===== src/rtl/obi_copy_master.sv =====
// OBI initiator that copies a block of 32-bit words from a source to a destination
// address, one transaction outstanding at a time (read, then write, per word).
module obi_copy_master #(
   parameter int unsigned LEN_W = 16
) (
   input  logic             clk_i,
   input  logic             rst_ni,
   input  logic             start_i,
   input  logic [31:0]      src_addr_i,
   input  logic [31:0]      dst_addr_i,
   input  logic [LEN_W-1:0] len_words_i,
   output logic             busy_o,
   output logic             done_o,
   output logic             err_o,
   output logic             obi_req_o,
   input  logic             obi_gnt_i,
   output logic [31:0]      obi_addr_o,
   output logic             obi_we_o,
   output logic [3:0]       obi_be_o,
   output logic [31:0]      obi_wdata_o,
   input  logic             obi_rvalid_i,
   input  logic [31:0]      obi_rdata_i,
   input  logic             obi_err_i
);

   // state   | meaning
   // IDLE    | waiting for start_i
   // RD_REQ  | read request on src pointer, held until grant
   // RD_WAIT | waiting for read response, captures data
   // WR_REQ  | write request on dst pointer, held until grant
   // WR_WAIT | waiting for write response, advances pointers
   // FINISH  | one cycle; schedules done_o/err_o, drops busy_o
   typedef enum logic [2:0] {
      IDLE    = 3'd0,
      RD_REQ  = 3'd1,
      RD_WAIT = 3'd2,
      WR_REQ  = 3'd3,
      WR_WAIT = 3'd4,
      FINISH  = 3'd5
   } state_e;

   localparam logic [LEN_W-1:0] LEN_ONE = {{(LEN_W-1){1'b0}}, 1'b1};

   state_e           state_q, state_d;
   logic [31:0]      src_q, src_d;
   logic [31:0]      dst_q, dst_d;
   logic [LEN_W-1:0] rem_q, rem_d;
   logic [31:0]      wdata_q, wdata_d;
   logic             abort_q, abort_d;
   logic             busy_q, busy_d;
   logic             done_q, done_d;
   logic             err_q, err_d;

   always_ff @(posedge clk_i or negedge rst_ni) begin
      if (!rst_ni) begin
         state_q <= IDLE;
         src_q   <= '0;
         dst_q   <= '0;
         rem_q   <= '0;
         wdata_q <= '0;
         abort_q <= 1'b0;
         busy_q  <= 1'b0;
         done_q  <= 1'b0;
         err_q   <= 1'b0;
      end else begin
         state_q <= state_d;
         src_q   <= src_d;
         dst_q   <= dst_d;
         rem_q   <= rem_d;
         wdata_q <= wdata_d;
         abort_q <= abort_d;
         busy_q  <= busy_d;
         done_q  <= done_d;
         err_q   <= err_d;
      end
   end

   always_comb begin
      state_d = state_q;
      src_d   = src_q;
      dst_d   = dst_q;
      rem_d   = rem_q;
      wdata_d = wdata_q;
      abort_d = abort_q;
      busy_d  = busy_q;
      done_d  = 1'b0;
      err_d   = 1'b0;
      case (state_q)
         IDLE: begin
            // done_q high means the previous copy is being reported this cycle
            if (start_i && !done_q) begin
               src_d   = {src_addr_i[31:2], 2'b00};
               dst_d   = {dst_addr_i[31:2], 2'b00};
               rem_d   = len_words_i;
               abort_d = 1'b0;
               busy_d  = 1'b1;
               state_d = (len_words_i == '0) ? FINISH : RD_REQ;
            end
         end
         RD_REQ: begin
            if (obi_gnt_i) begin
               abort_d = obi_err_i;
               state_d = RD_WAIT;
            end
         end
         RD_WAIT: begin
            if (obi_rvalid_i) begin
               if (abort_q) begin
                  state_d = FINISH;
               end else begin
                  wdata_d = obi_rdata_i;
                  state_d = WR_REQ;
               end
            end
         end
         WR_REQ: begin
            if (obi_gnt_i) begin
               abort_d = obi_err_i;
               state_d = WR_WAIT;
            end
         end
         WR_WAIT: begin
            if (obi_rvalid_i) begin
               src_d   = src_q + 32'd4;
               dst_d   = dst_q + 32'd4;
               rem_d   = rem_q - LEN_ONE;
               state_d = (abort_q || rem_q == LEN_ONE) ? FINISH : RD_REQ;
            end
         end
         FINISH: begin
            done_d  = 1'b1;
            err_d   = abort_q;
            busy_d  = 1'b0;
            state_d = IDLE;
         end
         default: state_d = IDLE;
      endcase
   end

   assign busy_o      = busy_q;
   assign done_o      = done_q;
   assign err_o       = err_q;
   assign obi_req_o   = (state_q == RD_REQ) || (state_q == WR_REQ);
   assign obi_we_o    = (state_q == WR_REQ);
   assign obi_addr_o  = (state_q == WR_REQ) ? dst_q : src_q;
   assign obi_be_o    = 4'hF;
   assign obi_wdata_o = wdata_q;

endmodule

===== config.mk =====
export PLATFORM = asap7
export DESIGN_NAME = obi_copy_master
export DESIGN_NICKNAME = d
export VERILOG_FILES = /design/src/rtl/obi_copy_master.sv
export SDC_FILE = /design/constraint.sdc
export NUM_CORES = 1
export LEC_CHECK = 0
export ABC_AREA = 0
export BUFFER_PORTS_ARGS = -buffer_cell BUFx4_ASAP7_75t_R
export CAP_MARGIN = 0
export CORE_ASPECT_RATIO = 1.75
export CORE_UTILIZATION = 51
export CORNER = TC
export CTS_BUF_LIST = BUFx8_ASAP7_75t_R
export CTS_CLUSTER_DIAMETER = 50
export DETAILED_ROUTE_END_ITERATION = 8
export GPL_TIMING_DRIVEN = 0
export PLACE_DENSITY = 0.8
export REMOVE_ABC_BUFFERS = 1
export SETUP_SLACK_MARGIN = 50.0
export SYNTH_ARGS = -nofsm -noshare
export SYNTH_HDL_FRONTEND = slang
export SYNTH_SLANG_ARGS = --single-unit

===== constraint.sdc =====
# times in ps, capacitances in fF
create_clock -name clk_i -period 300 [get_ports clk_i]
set_clock_uncertainty 10 [all_clocks]
set_input_delay 30 -clock clk_i [delete_from_list [all_inputs] [get_ports clk_i]]
set_output_delay 30 -clock clk_i [all_outputs]
set_load 1 [all_outputs]

==> results of run 1 <==
## layout by cell type, fill, tap and decap left out, types with 8 or more instances in the layout
master,n
DFFASRHQNx1,115
AO21x1,91
AND3x1,9
OR5x1,10
AND2x4,9
NOR2x2,31
AOI21x1,33
INVx4,8
OA211x2,9
BUFx8,19
BUFx2,87
AOI22x1,45
OR4x2,8
AND2x2,21
INVx1,63
OR4x1,30
OR3x1,58
OR2x2,18
BUFx6f,60
BUFx4f,15
OAI22x1,23
OA21x2,50
BUFx4,159
BUFx3,83
NAND2x2,11
TIEHIx1,119
BUFx12f,40
OAI21x1,36
## repair_timing
action | in CTS | in global routing
setup buffers | 126 | 19
setup endpoints to repair | 145 | 145
pin swaps | 78 | 41
resized for setup | 216 | 53
endpoints found under the hold margin | 74 | 34
hold buffers | 79 | 8
gates cloned | 21 | 3
## per-layer routing
metal / vias to the layer above / global-route usage (%) / wire length, um
M2: 5898 / 29.4 / 959
M5: 2 / 7.81 / 273
M4: 242 / 3.60 / 507
M1: 3824 / - / -
M6: 2 / 0 / 0
M7: - / 0 / 6
M3: 1161 / 36.5 / 2150
## logic make-up (layout without fill, tap and decap cells)
kind of cell              after synthesis  count (layout)  synth area share (%)
and+or+nand+nor                       237             244                  20.2
AOI/OAI and AO/OA                     304             304                  31.6
DFF                                   115             115                  40.0
buffers and inverters                 143             552                  8.00
xor gates and xnor gates                1               1                 0.147
other                                   2             121                0.0802
## sequential cells by signal, summed over array words and instances, names as in the netlist
| signal | count |
|---|---|
| src_q | 30 |
| rem_q | 16 |
| dst_q | 30 |
| abort_q | 1 |
| busy_o | 1 |
| state_q | 3 |
| obi_wdata_o | 32 |
| done_o | 1 |
| err_o | 1 |
## synth_stat cells, drive strengths merged, types with 2 or more instances
cell and instances:
AO22 2, OA21 50, NAND2 18, OR2 19, AND2 30, AND5 4
AOI22 45, OAI21 36, AND4 9, BUF 76, AND3 10, OR5 10
DFFASRHQN 115, NOR3 2, AO21 91, OA22 6, INV 67, AO32 4
OAI22 23, OA211 9, NOR2 38, OR3 61, OR4 35, AOI21 33
## power by group through the flow
| stage | registers (mW) | logic, mW | clock network, mW |
|---|---|---|---|
| 3_3_place_gp | 1.11 | 1.49 | 0 |
| 3_5_place_dp | 1.12 | 1.72 | 0 |
| 4_1_cts | 1.04 | 2.52 | 0.433 |
| 2_1_floorplan | 1.07 | 1.14 | 0 |
| 5_1_grt | 1.07 | 2.79 | 0.450 |
| 6_report | 1.06 | 2.73 | 0.438 |
## worst max-delay path, delay by kind of cell (launching register included)
family | cells | cell delay, ps
DFF | 1 | 70
and+or+nand+nor | 2 | 86
AOI/OAI and AO/OA | 1 | 11
buffers and inverters | 4 | 76
## layout make-up
| class | instances | area, sq um | share of cell area [%] |
|---|---|---|---|
| multi-input combinational | 549 | 61.1 | 35.0 |
| timing repair inverter | 3 | 0.365 | 0.209 |
| inverter | 67 | 3.16 | 1.81 |
| sequential | 115 | 43.6 | 24.9 |
| clock inverter | 13 | 1.04 | 0.592 |
| tap | 142 | 4.14 | 2.37 |
| clock buffer | 19 | 3.32 | 1.90 |
| tie | 121 | 5.29 | 3.03 |
| timing repair buffer | 450 | 52.8 | 30.2 |
## final timing paths
path,start,to,slack (ps),cells after the start
min reg2reg,rem_q[10]$_DFFE_PN0P_,rem_q[10]$_DFFE_PN0P_,51,1
min in group asynchronous,rst_ni,obi_wdata_o[27]$_DFFE_PN0P_,7,4
max,state_q[2]$_DFFE_PN0P_,obi_addr_o[26],-55,7
max reg2reg,state_q[1]$_DFFE_PN0P_,rem_q[0]$_DFFE_PN0P_,-47,10
max in group asynchronous,rst_ni,src_q[28]$_DFFE_PN0P_,183,5
min,len_words_i[3],rem_q[3]$_DFFE_PN0P_,0.5,4
## metrics by stage
stage / utilization (%) / cell area, sq um
6_report: 82.8 / 175
4_1_cts: 80.0 / 169
2_1_floorplan: - / 108
5_1_grt: 82.8 / 175
3_5_place_dp: 64.0 / 135
3_3_place_gp: 62.0 / 131
==> results_dict.tcl, run 1 <==
set metrics [dict create \
    synth-main-ff-cell "DFFASRHQNx1" \
    crit_chain "INVx2 -> OR3x4 -> BUFx12f -> INVx8 -> AND2x2 -> AOI21x1 -> BUFx4f" \
    min_period_ps 355 \
    rsz0062_at_grt "true" \
    fp.dieW_um 13.1 \
    syn_area_sq_um 109 \
    crit_path_end_kind "output port" \
    drc_errors 0 \
    clkTransAtPathRegs_ps 17 \
    die_h_um 21.3 \
    tns_ps -4042 \
    relSlewSlack_pct 56.1 \
    place_hpwl_um 2000 \
    postSynthCellCount 802 \
    clk_latency_ps 65 \
    ys_seq_elements 115 \
    post-synth-top-area-cell "DFFASRHQNx1" \
    synth-seq-area-share_pct 40.0 \
    p_sw_mw 1.67 \
    async_reset_ff_share_pct 100 \
    finalSetupViolations 130 \
    finalHoldViolCount 0 \
    clockRootBuffer "BUFx8" \
    slowest_delay_ps 70 \
    cp_max_fo 5 \
    core_area_sq_um 211 \
    finalPower_mw 4.23 \
    p_clk_share_pct 10.4 \
    diodes 0 \
    fin_ws_ps -55.1 \
    synth.area.top_cells "DFFASRHQNx1, AO21x1, AOI22x1, OR3x1, OA21x2" \
    outcome "complete, but fails checks" \
    grt_pass1_vias 10385 \
    design.die.area_sq_um 279 \
    vias 11129 \
    syn_area_per_cell_sq_um 0.136 \
    rows 71 \
    irDropWorstVdd_mv 11.0 \
    cp_slowest_cell "DFFASRHQNx1" \
    combPwrFrac_pct 64.5 \
    fin_hold_ws_ps 0.474 \
    final_cell_count_no_fill 1479 \
    crit_path_start_kind "flip-flop" \
    firstDrtPassIters 6 \
    numCtsBuffers 17 \
    p_int_mw 2.56 \
    n_fill_cell 745 \
    nets 1442 \
    fmax_mhz 2820 \
    yosys.area.top_type_share_pct 40.0 \
    port_buffers 180 \
    initial_core_util_pct 51.6 \
    grt.total_usage_pct 16.0 \
    synth_cell_types 36 \
    drive_gt1_share_pct 50.0 \
    leakage_nw 164 \
    grt-ovfl-total 0 \
    cts_tree "done" \
    area_growth_pct 60.3 \
    power_density_nw_per_um2 24200 \
    path_class "reg -> out" \
    violations "setup timing" \
    detail-route-antenna-nets 0 \
    drt_iter0_markers 296 \
    netSwitchingFraction_pct 39.4 \
    post-place-ws_ps -370 \
    drv_slew 0 \
    wl_per_cell_um 2.64 \
    hold_class "in -> reg" \
    grt_max_degree 116 \
    via_per_inst 7.52 \
    clock-sinks 115 \
    cts.path.max_buffers 2 \
    ios 191 \
    seqPwrFrac_pct 25.1 \
    place_inst 1189 \
    maxCapViolations 0 \
    tightest_slew_ps 141 \
    yosys_warnings 1 \
    ctsHtreeMaxLevel 4 \
    arrival_ps 315 \
    place.gp.congestion 0.573 \
    grt_pass1_wl_um 5570 \
    required_ps 260 \
    final.period_utilization_pct 118 \
    wl_um 3900 \
]
Power figures use the tool's default switching activity.
==> run 2: changes to the inputs <==
--- a/config.mk
+++ b/config.mk
@@ -16,7 +16,6 @@
 export DETAILED_ROUTE_END_ITERATION = 8
 export GPL_TIMING_DRIVEN = 0
 export PLACE_DENSITY = 0.8
-export REMOVE_ABC_BUFFERS = 1
 export SETUP_SLACK_MARGIN = 50.0
 export SYNTH_ARGS = -nofsm -noshare
 export SYNTH_HDL_FRONTEND = slang
==> run 2 against run 1 <==
  * The flow still finishes with violations (setup timing)
  * Register-to-register slack gained 6 ps
  * Final cell count down 0.61%
  * Critical path type unchanged
  * First-iteration DRC count decreased by 18%
==> results_dict.tcl, run 2 (synthesis gave the netlist of run 1 again) <==
set metrics [dict create \
    firstDrtPassIters 4 \
    p_int_mw 2.51 \
    multi_input_area_sq_um 60.9 \
    core_area_sq_um 211 \
    arrival_ps 302 \
    tns_ps -3514 \
    relSlewSlack_pct 52.0 \
    area_growth_pct 59.2 \
    ios 191 \
    p_sw_mw 1.65 \
    hold_class "in -> reg" \
    grt_max_degree 116 \
    rsz0062_at_grt "true" \
    via_per_inst 7.57 \
    path_class "reg -> out" \
    post-place-ws_ps -55.4 \
    finalHoldViolCount 0 \
    stdcell_area_sq_um 174 \
    combPwrFrac_pct 63.2 \
    place.gp.congestion 0.600 \
    mostFrequentLayoutCells "BUFx4, TIEHIx1, DFFASRHQNx1, BUFx2, AO21x1" \
    maxCapViolations 0 \
    required_ps 260 \
    rows 71 \
    place_hpwl_um 2470 \
    seqPwrFrac_pct 25.5 \
    clkTransAtPathRegs_ps 16 \
    layout_commonest_cell "BUFx4" \
    min_path_cells 3 \
    outcome "complete, but fails checks" \
    power_density_nw_per_um2 23900 \
    place_inst 1243 \
    design.die.area_sq_um 279 \
    grt_pass1_vias 10286 \
    die_h_um 21.3 \
    fin_util_pct 82.2 \
    grt-ovfl-total 0 \
    largest_reg_flops 32 \
    finalSetupViolations 140 \
    fp.dieW_um 13.1 \
    crit_path_end_kind "output port" \
    finalPower_mw 4.16 \
    cts_tree "done" \
    grt.total_usage_pct 17.0 \
    initial_core_util_pct 51.6 \
    r2r_end "src_q[30]$_DFFE_PN0P_" \
    violations "setup timing" \
    clockRootBuffer "BUFx8" \
    drive_gt1_share_pct 49.6 \
    diodes 0 \
    drt_iter0_markers 244 \
    min_period_ps 342 \
    n_fill_cell 854 \
    detail-route-antenna-nets 0 \
    vias 11124 \
    crit_path_start_kind "flip-flop" \
    cts.path.max_buffers 2 \
    r2r_cells 8 \
    cp-startpoint "state_q[2]$_DFFE_PN0P_" \
    final.period_utilization_pct 114 \
    placed_area_sq_um 141 \
    wl_per_cell_um 2.73 \
    irDropWorstVdd_mv 11.6 \
    p_clk_share_pct 11.2 \
    clock-sinks 115 \
    tightest_slew_ps 154 \
    fin_hold_ws_ps 1.94 \
    register_area_sq_um 43.6 \
    endpoint "obi_addr_o[22]" \
    leakage_nw 164 \
    netSwitchingFraction_pct 39.7 \
    drv_slew 0 \
    ctsHtreeMaxLevel 4 \
    numCtsBuffers 17 \
    final_cell_count_no_fill 1470 \
    port_buffers 180 \
    nets 1433 \
    fin_ws_ps -41.6 \
    fmax_mhz 2930 \
    r2r_slack_ps -41 \
    regToRegStartpoint "src_q[3]$_DFFE_PN0P_" \
    wl_um 4010 \
    drc_errors 0 \
    grt_pass1_wl_um 5730 \
    cp_max_fo 7 \
    clk_latency_ps 64 \
]
-- run 2: cell count changes in the layout (fill, tap and decap cells not counted), moves of 5 or more --
| cell | before | now |
|---|---|---|
| AND2x4 | 9 | 22 |
| OR4x2 | 8 | 1 |
| AND2x2 | 21 | 8 |
| BUFx4f | 15 | 23 |
| BUFx2 | 87 | 100 |
| BUFx8 | 19 | 24 |
| BUFx3 | 83 | 69 |
-- run 2: layer usage --
layer	track usage (%)	wire (um)
M2	31.6	1000
M3	37.3	2140
M4	4.98	558
M5	8.62	299
M6	0	1
M7	0.262	7
-- run 2: worst min-delay path by stage --
stage / start / end / slack, ps
CTS: obi_rdata_i[5] / obi_wdata_o[5]$_DFFE_PN0P_ / 0.09
detailed placement: rem_q[10]$_DFFE_PN0P_ / rem_q[10]$_DFFE_PN0P_ / 51
finish: obi_rdata_i[5] / obi_wdata_o[5]$_DFFE_PN0P_ / 2
global route: obi_rdata_i[5] / obi_wdata_o[5]$_DFFE_PN0P_ / 0.006
global placement: rem_q[15]$_DFFE_PN0P_ / rem_q[15]$_DFFE_PN0P_ / 50
floorplan: rst_ni / abort_q$_DFFE_PN0P_ / -1
-- run 2: cell type report --
cell class | count | share of cell area [%]
inverter | 67 | 1.81
sequential | 115 | 25.1
tie | 121 | 3.05
timing repair buffer | 374 | 22.7
clock inverter | 8 | 0.328
timing repair inverter | 1 | 0.0504
clock buffer | 24 | 2.42
buffer | 76 | 7.05
multi-input combinational | 542 | 35.1
tap | 142 | 2.39
-- run 2: critical path, cell delays in order (launching register included) --
cell and delay, ps:
DFFASRHQNx1 67, INVx2 14, OR3x1 33, BUFx6f 24, INVx8 16, BUFx12f 24, AND2x4 20, AOI21x1 9
BUFx4f 22
-- run 2: power by group through the flow --
stage	registers [mW]	clock network (mW)	logic, mW
2_1_floorplan	1.03	0	1.43
3_3_place_gp	1.07	0	1.92
3_5_place_dp	1.07	0	1.93
4_1_cts	1.05	0.465	2.45
5_1_grt	1.07	0.480	2.69
6_report	1.06	0.467	2.63
-- run 2: timing repair --
item / CTS / global route
setup endpoints to repair: 143 / 146
gates cloned: 25 / 3
pin swaps: 73 / 32
setup buffers: 68 / 13
hold buffers: 77 / 7
hold endpoints to repair: 74 / 36
resized for setup: 208 / 44
==> run 3: changes to the inputs <==
--- a/config.mk
+++ b/config.mk
@@ -14,7 +14,7 @@
 export CTS_BUF_LIST = BUFx8_ASAP7_75t_R
 export CTS_CLUSTER_DIAMETER = 50
 export DETAILED_ROUTE_END_ITERATION = 8
-export GPL_TIMING_DRIVEN = 0
+export MAX_ROUTING_LAYER = M5
 export PLACE_DENSITY = 0.8
 export SETUP_SLACK_MARGIN = 50.0
 export SYNTH_ARGS = -nofsm -noshare
==> run 3 against run 2 <==
  * The run still ends with setup timing unresolved
  * Die area unchanged
  * Sequential power is 6% lower
  * Clock-buffer cell count is 5 lower
  * Core utilization is 1.9 points higher
  * Register-to-register slack gained 12 ps
  * Setup slack gained 12 ps
  * Via count increased by 3.3%
  * Total power rose by 2.5%
  * Critical path depth is 1 lower
  * Fmax increased by 3.8%
  * Critical path type is now reg -> reg
==> results_dict.tcl, run 3 (synthesis gave the netlist of run 1 again) <==
set metrics [dict create \
    grt_pass1_wl_um 5570 \
    crit_path_end_kind "flip-flop" \
    vias 11492 \
    hold_class "in -> reg" \
    regToRegStartpoint "dst_q[2]$_DFFE_PN0P_" \
    arrival_ps 362 \
    ctsHtreeMaxLevel 4 \
    violations "setup timing" \
    cp_max_fo 8 \
    tns_ps -1308 \
    initial_core_util_pct 51.6 \
    port_buffers 180 \
    rows 71 \
    cp-startpoint "dst_q[2]$_DFFE_PN0P_" \
    leakage_nw 169 \
    r2r_slack_ps -29 \
    finalHoldViolCount 0 \
    drv_slew 0 \
    core_area_sq_um 211 \
    dr_wl_m3_um 2250 \
    stdcell_area_sq_um 178 \
    clockRootBuffer "BUFx8" \
    finalSetupViolations 104 \
    fin_ws_ps -29.1 \
    design.die.area_sq_um 279 \
    layout_commonest_cell "BUFx4" \
    power_density_nw_per_um2 24000 \
    cts_tree "done" \
    detail-route-antenna-nets 0 \
    fmax_mhz 3040 \
    routedLengthm2_um 1050 \
    drc_errors 0 \
    diodes 0 \
    r2r_end "dst_q[22]$_DFFE_PN0P_" \
    placed_area_sq_um 144 \
    fp.dieW_um 13.1 \
    clkTransAtPathRegs_ps 16 \
    grt_pass1_vias 10327 \
    die_h_um 21.3 \
    via_per_inst 7.51 \
    irDropWorstVdd_mv 13.1 \
    crit_path_start_kind "flip-flop" \
    grt_max_degree 39 \
    place_hpwl_um 2170 \
    numCtsBuffers 17 \
    required_ps 333 \
    min_period_ps 329 \
    ios 191 \
    drt_iter0_markers 237 \
    place.gp.congestion 0.620 \
    wl_um 4140 \
    final.period_utilization_pct 110 \
    wl_per_cell_um 2.71 \
    post-place-ws_ps -19.4 \
    drive_gt1_share_pct 51.5 \
    mostFrequentLayoutCells "BUFx4, BUFx3, TIEHIx1, DFFASRHQNx1, BUFx2" \
    wl_m4_um 584 \
    outcome "complete, but fails checks" \
    relSlewSlack_pct 56.7 \
    rsz0062_at_grt "true" \
    maxCapViolations 0 \
    tightest_slew_ps 138 \
    area_growth_pct 63.0 \
    r2r_cells 7 \
    firstDrtPassIters 4 \
    nets 1493 \
    finalPower_mw 4.26 \
    clock-sinks 115 \
    grt.total_usage_pct 21.0 \
    cts.path.max_buffers 2 \
    grt-ovfl-total 0 \
    n_fill_cell 754 \
    path_class "reg -> reg" \
    largest_reg_flops 32 \
    clk_latency_ps 65 \
    endpoint "dst_q[22]$_DFFE_PN0P_" \
]
[run 3: per-layer routing]
metal | part of all wire, % | global-route usage [%] | up-vias
M1 | - | - | 3915
M2 | 25 | 30.7 | 6046
M3 | 54 | 36.6 | 1313
M4 | 14 | 4.49 | 218
M5 | 6.3 | 5.95 | 0
M6 | 0 | - | 0
M7 | 0 | - | -
[run 3: report_power, final]
| part | total (mW) | leakage [nW] | internal, mW | switching [mW] |
|---|---|---|---|---|
| Clock | 0.433 | 5.66 | 0.231 | 0.202 |
| Combinational | 2.82 | 142 | 1.56 | 1.27 |
| Sequential | 1.00 | 20.9 | 0.799 | 0.206 |
| Total | 4.26 | 169 | 2.59 | 1.68 |
[run 3: cell type report]
class / instances / area, sq um / share of cell area (%)
sequential: 115 / 43.6 / 24.5
tie: 121 / 5.29 / 2.98
timing repair inverter: 4 / 0.452 / 0.254
tap: 142 / 4.14 / 2.33
inverter: 67 / 3.31 / 1.86
timing repair buffer: 504 / 56.0 / 31.5
multi-input combinational: 545 / 60.6 / 34.1
clock inverter: 13 / 1.02 / 0.574
clock buffer: 19 / 3.32 / 1.87
[run 3: how the worst min path moves through the flow]
| stage | cells past startpoint | startpoint | end | slack (ps) |
|---|---|---|---|---|
| floorplan | 0 | rst_ni | abort_q$_DFFE_PN0P_ | -1 |
| global placement | 1 | rst_ni | obi_wdata_o[18]$_DFFE_PN0P_ | 41 |
| detailed placement | 1 | rst_ni | obi_wdata_o[18]$_DFFE_PN0P_ | 39 |
| CTS | 3 | obi_rdata_i[5] | obi_wdata_o[5]$_DFFE_PN0P_ | 0.05 |
| global route | 3 | len_words_i[5] | rem_q[5]$_DFFE_PN0P_ | -0.5 |
| finish | 3 | len_words_i[5] | rem_q[5]$_DFFE_PN0P_ | 1 |
[run 3: through the flow]
stage                     instances  util, %  hold slack, ps
after detailed placement       1282     68.0            39.0
after CTS                      1487     80.4          0.0453
final                          1530     84.1            1.14
after global routing           1530     84.1          -0.456
after global placement         1282     68.0            40.7
after floorplan                 921        -           -1.16
[run 3: repair_timing]
action                                 in CTS  in global routing
resized for setup                         159                 56
cloned                                     32                  7
setup buffers                              58                 27
hold buffers                               83                  9
pin swaps                                  69                 92
endpoints found under the hold margin     118                  9
setup endpoints to repair                 142                144
[run 3: critical path, cell delays in order, from the launching register on]
cell and delay, ps:
DFFASRHQNx1 62, OR4x2 61, OR4x1 45, BUFx6f 26, BUFx6f 20, OR4x1 38
AO21x1 26, AOI22x1 15
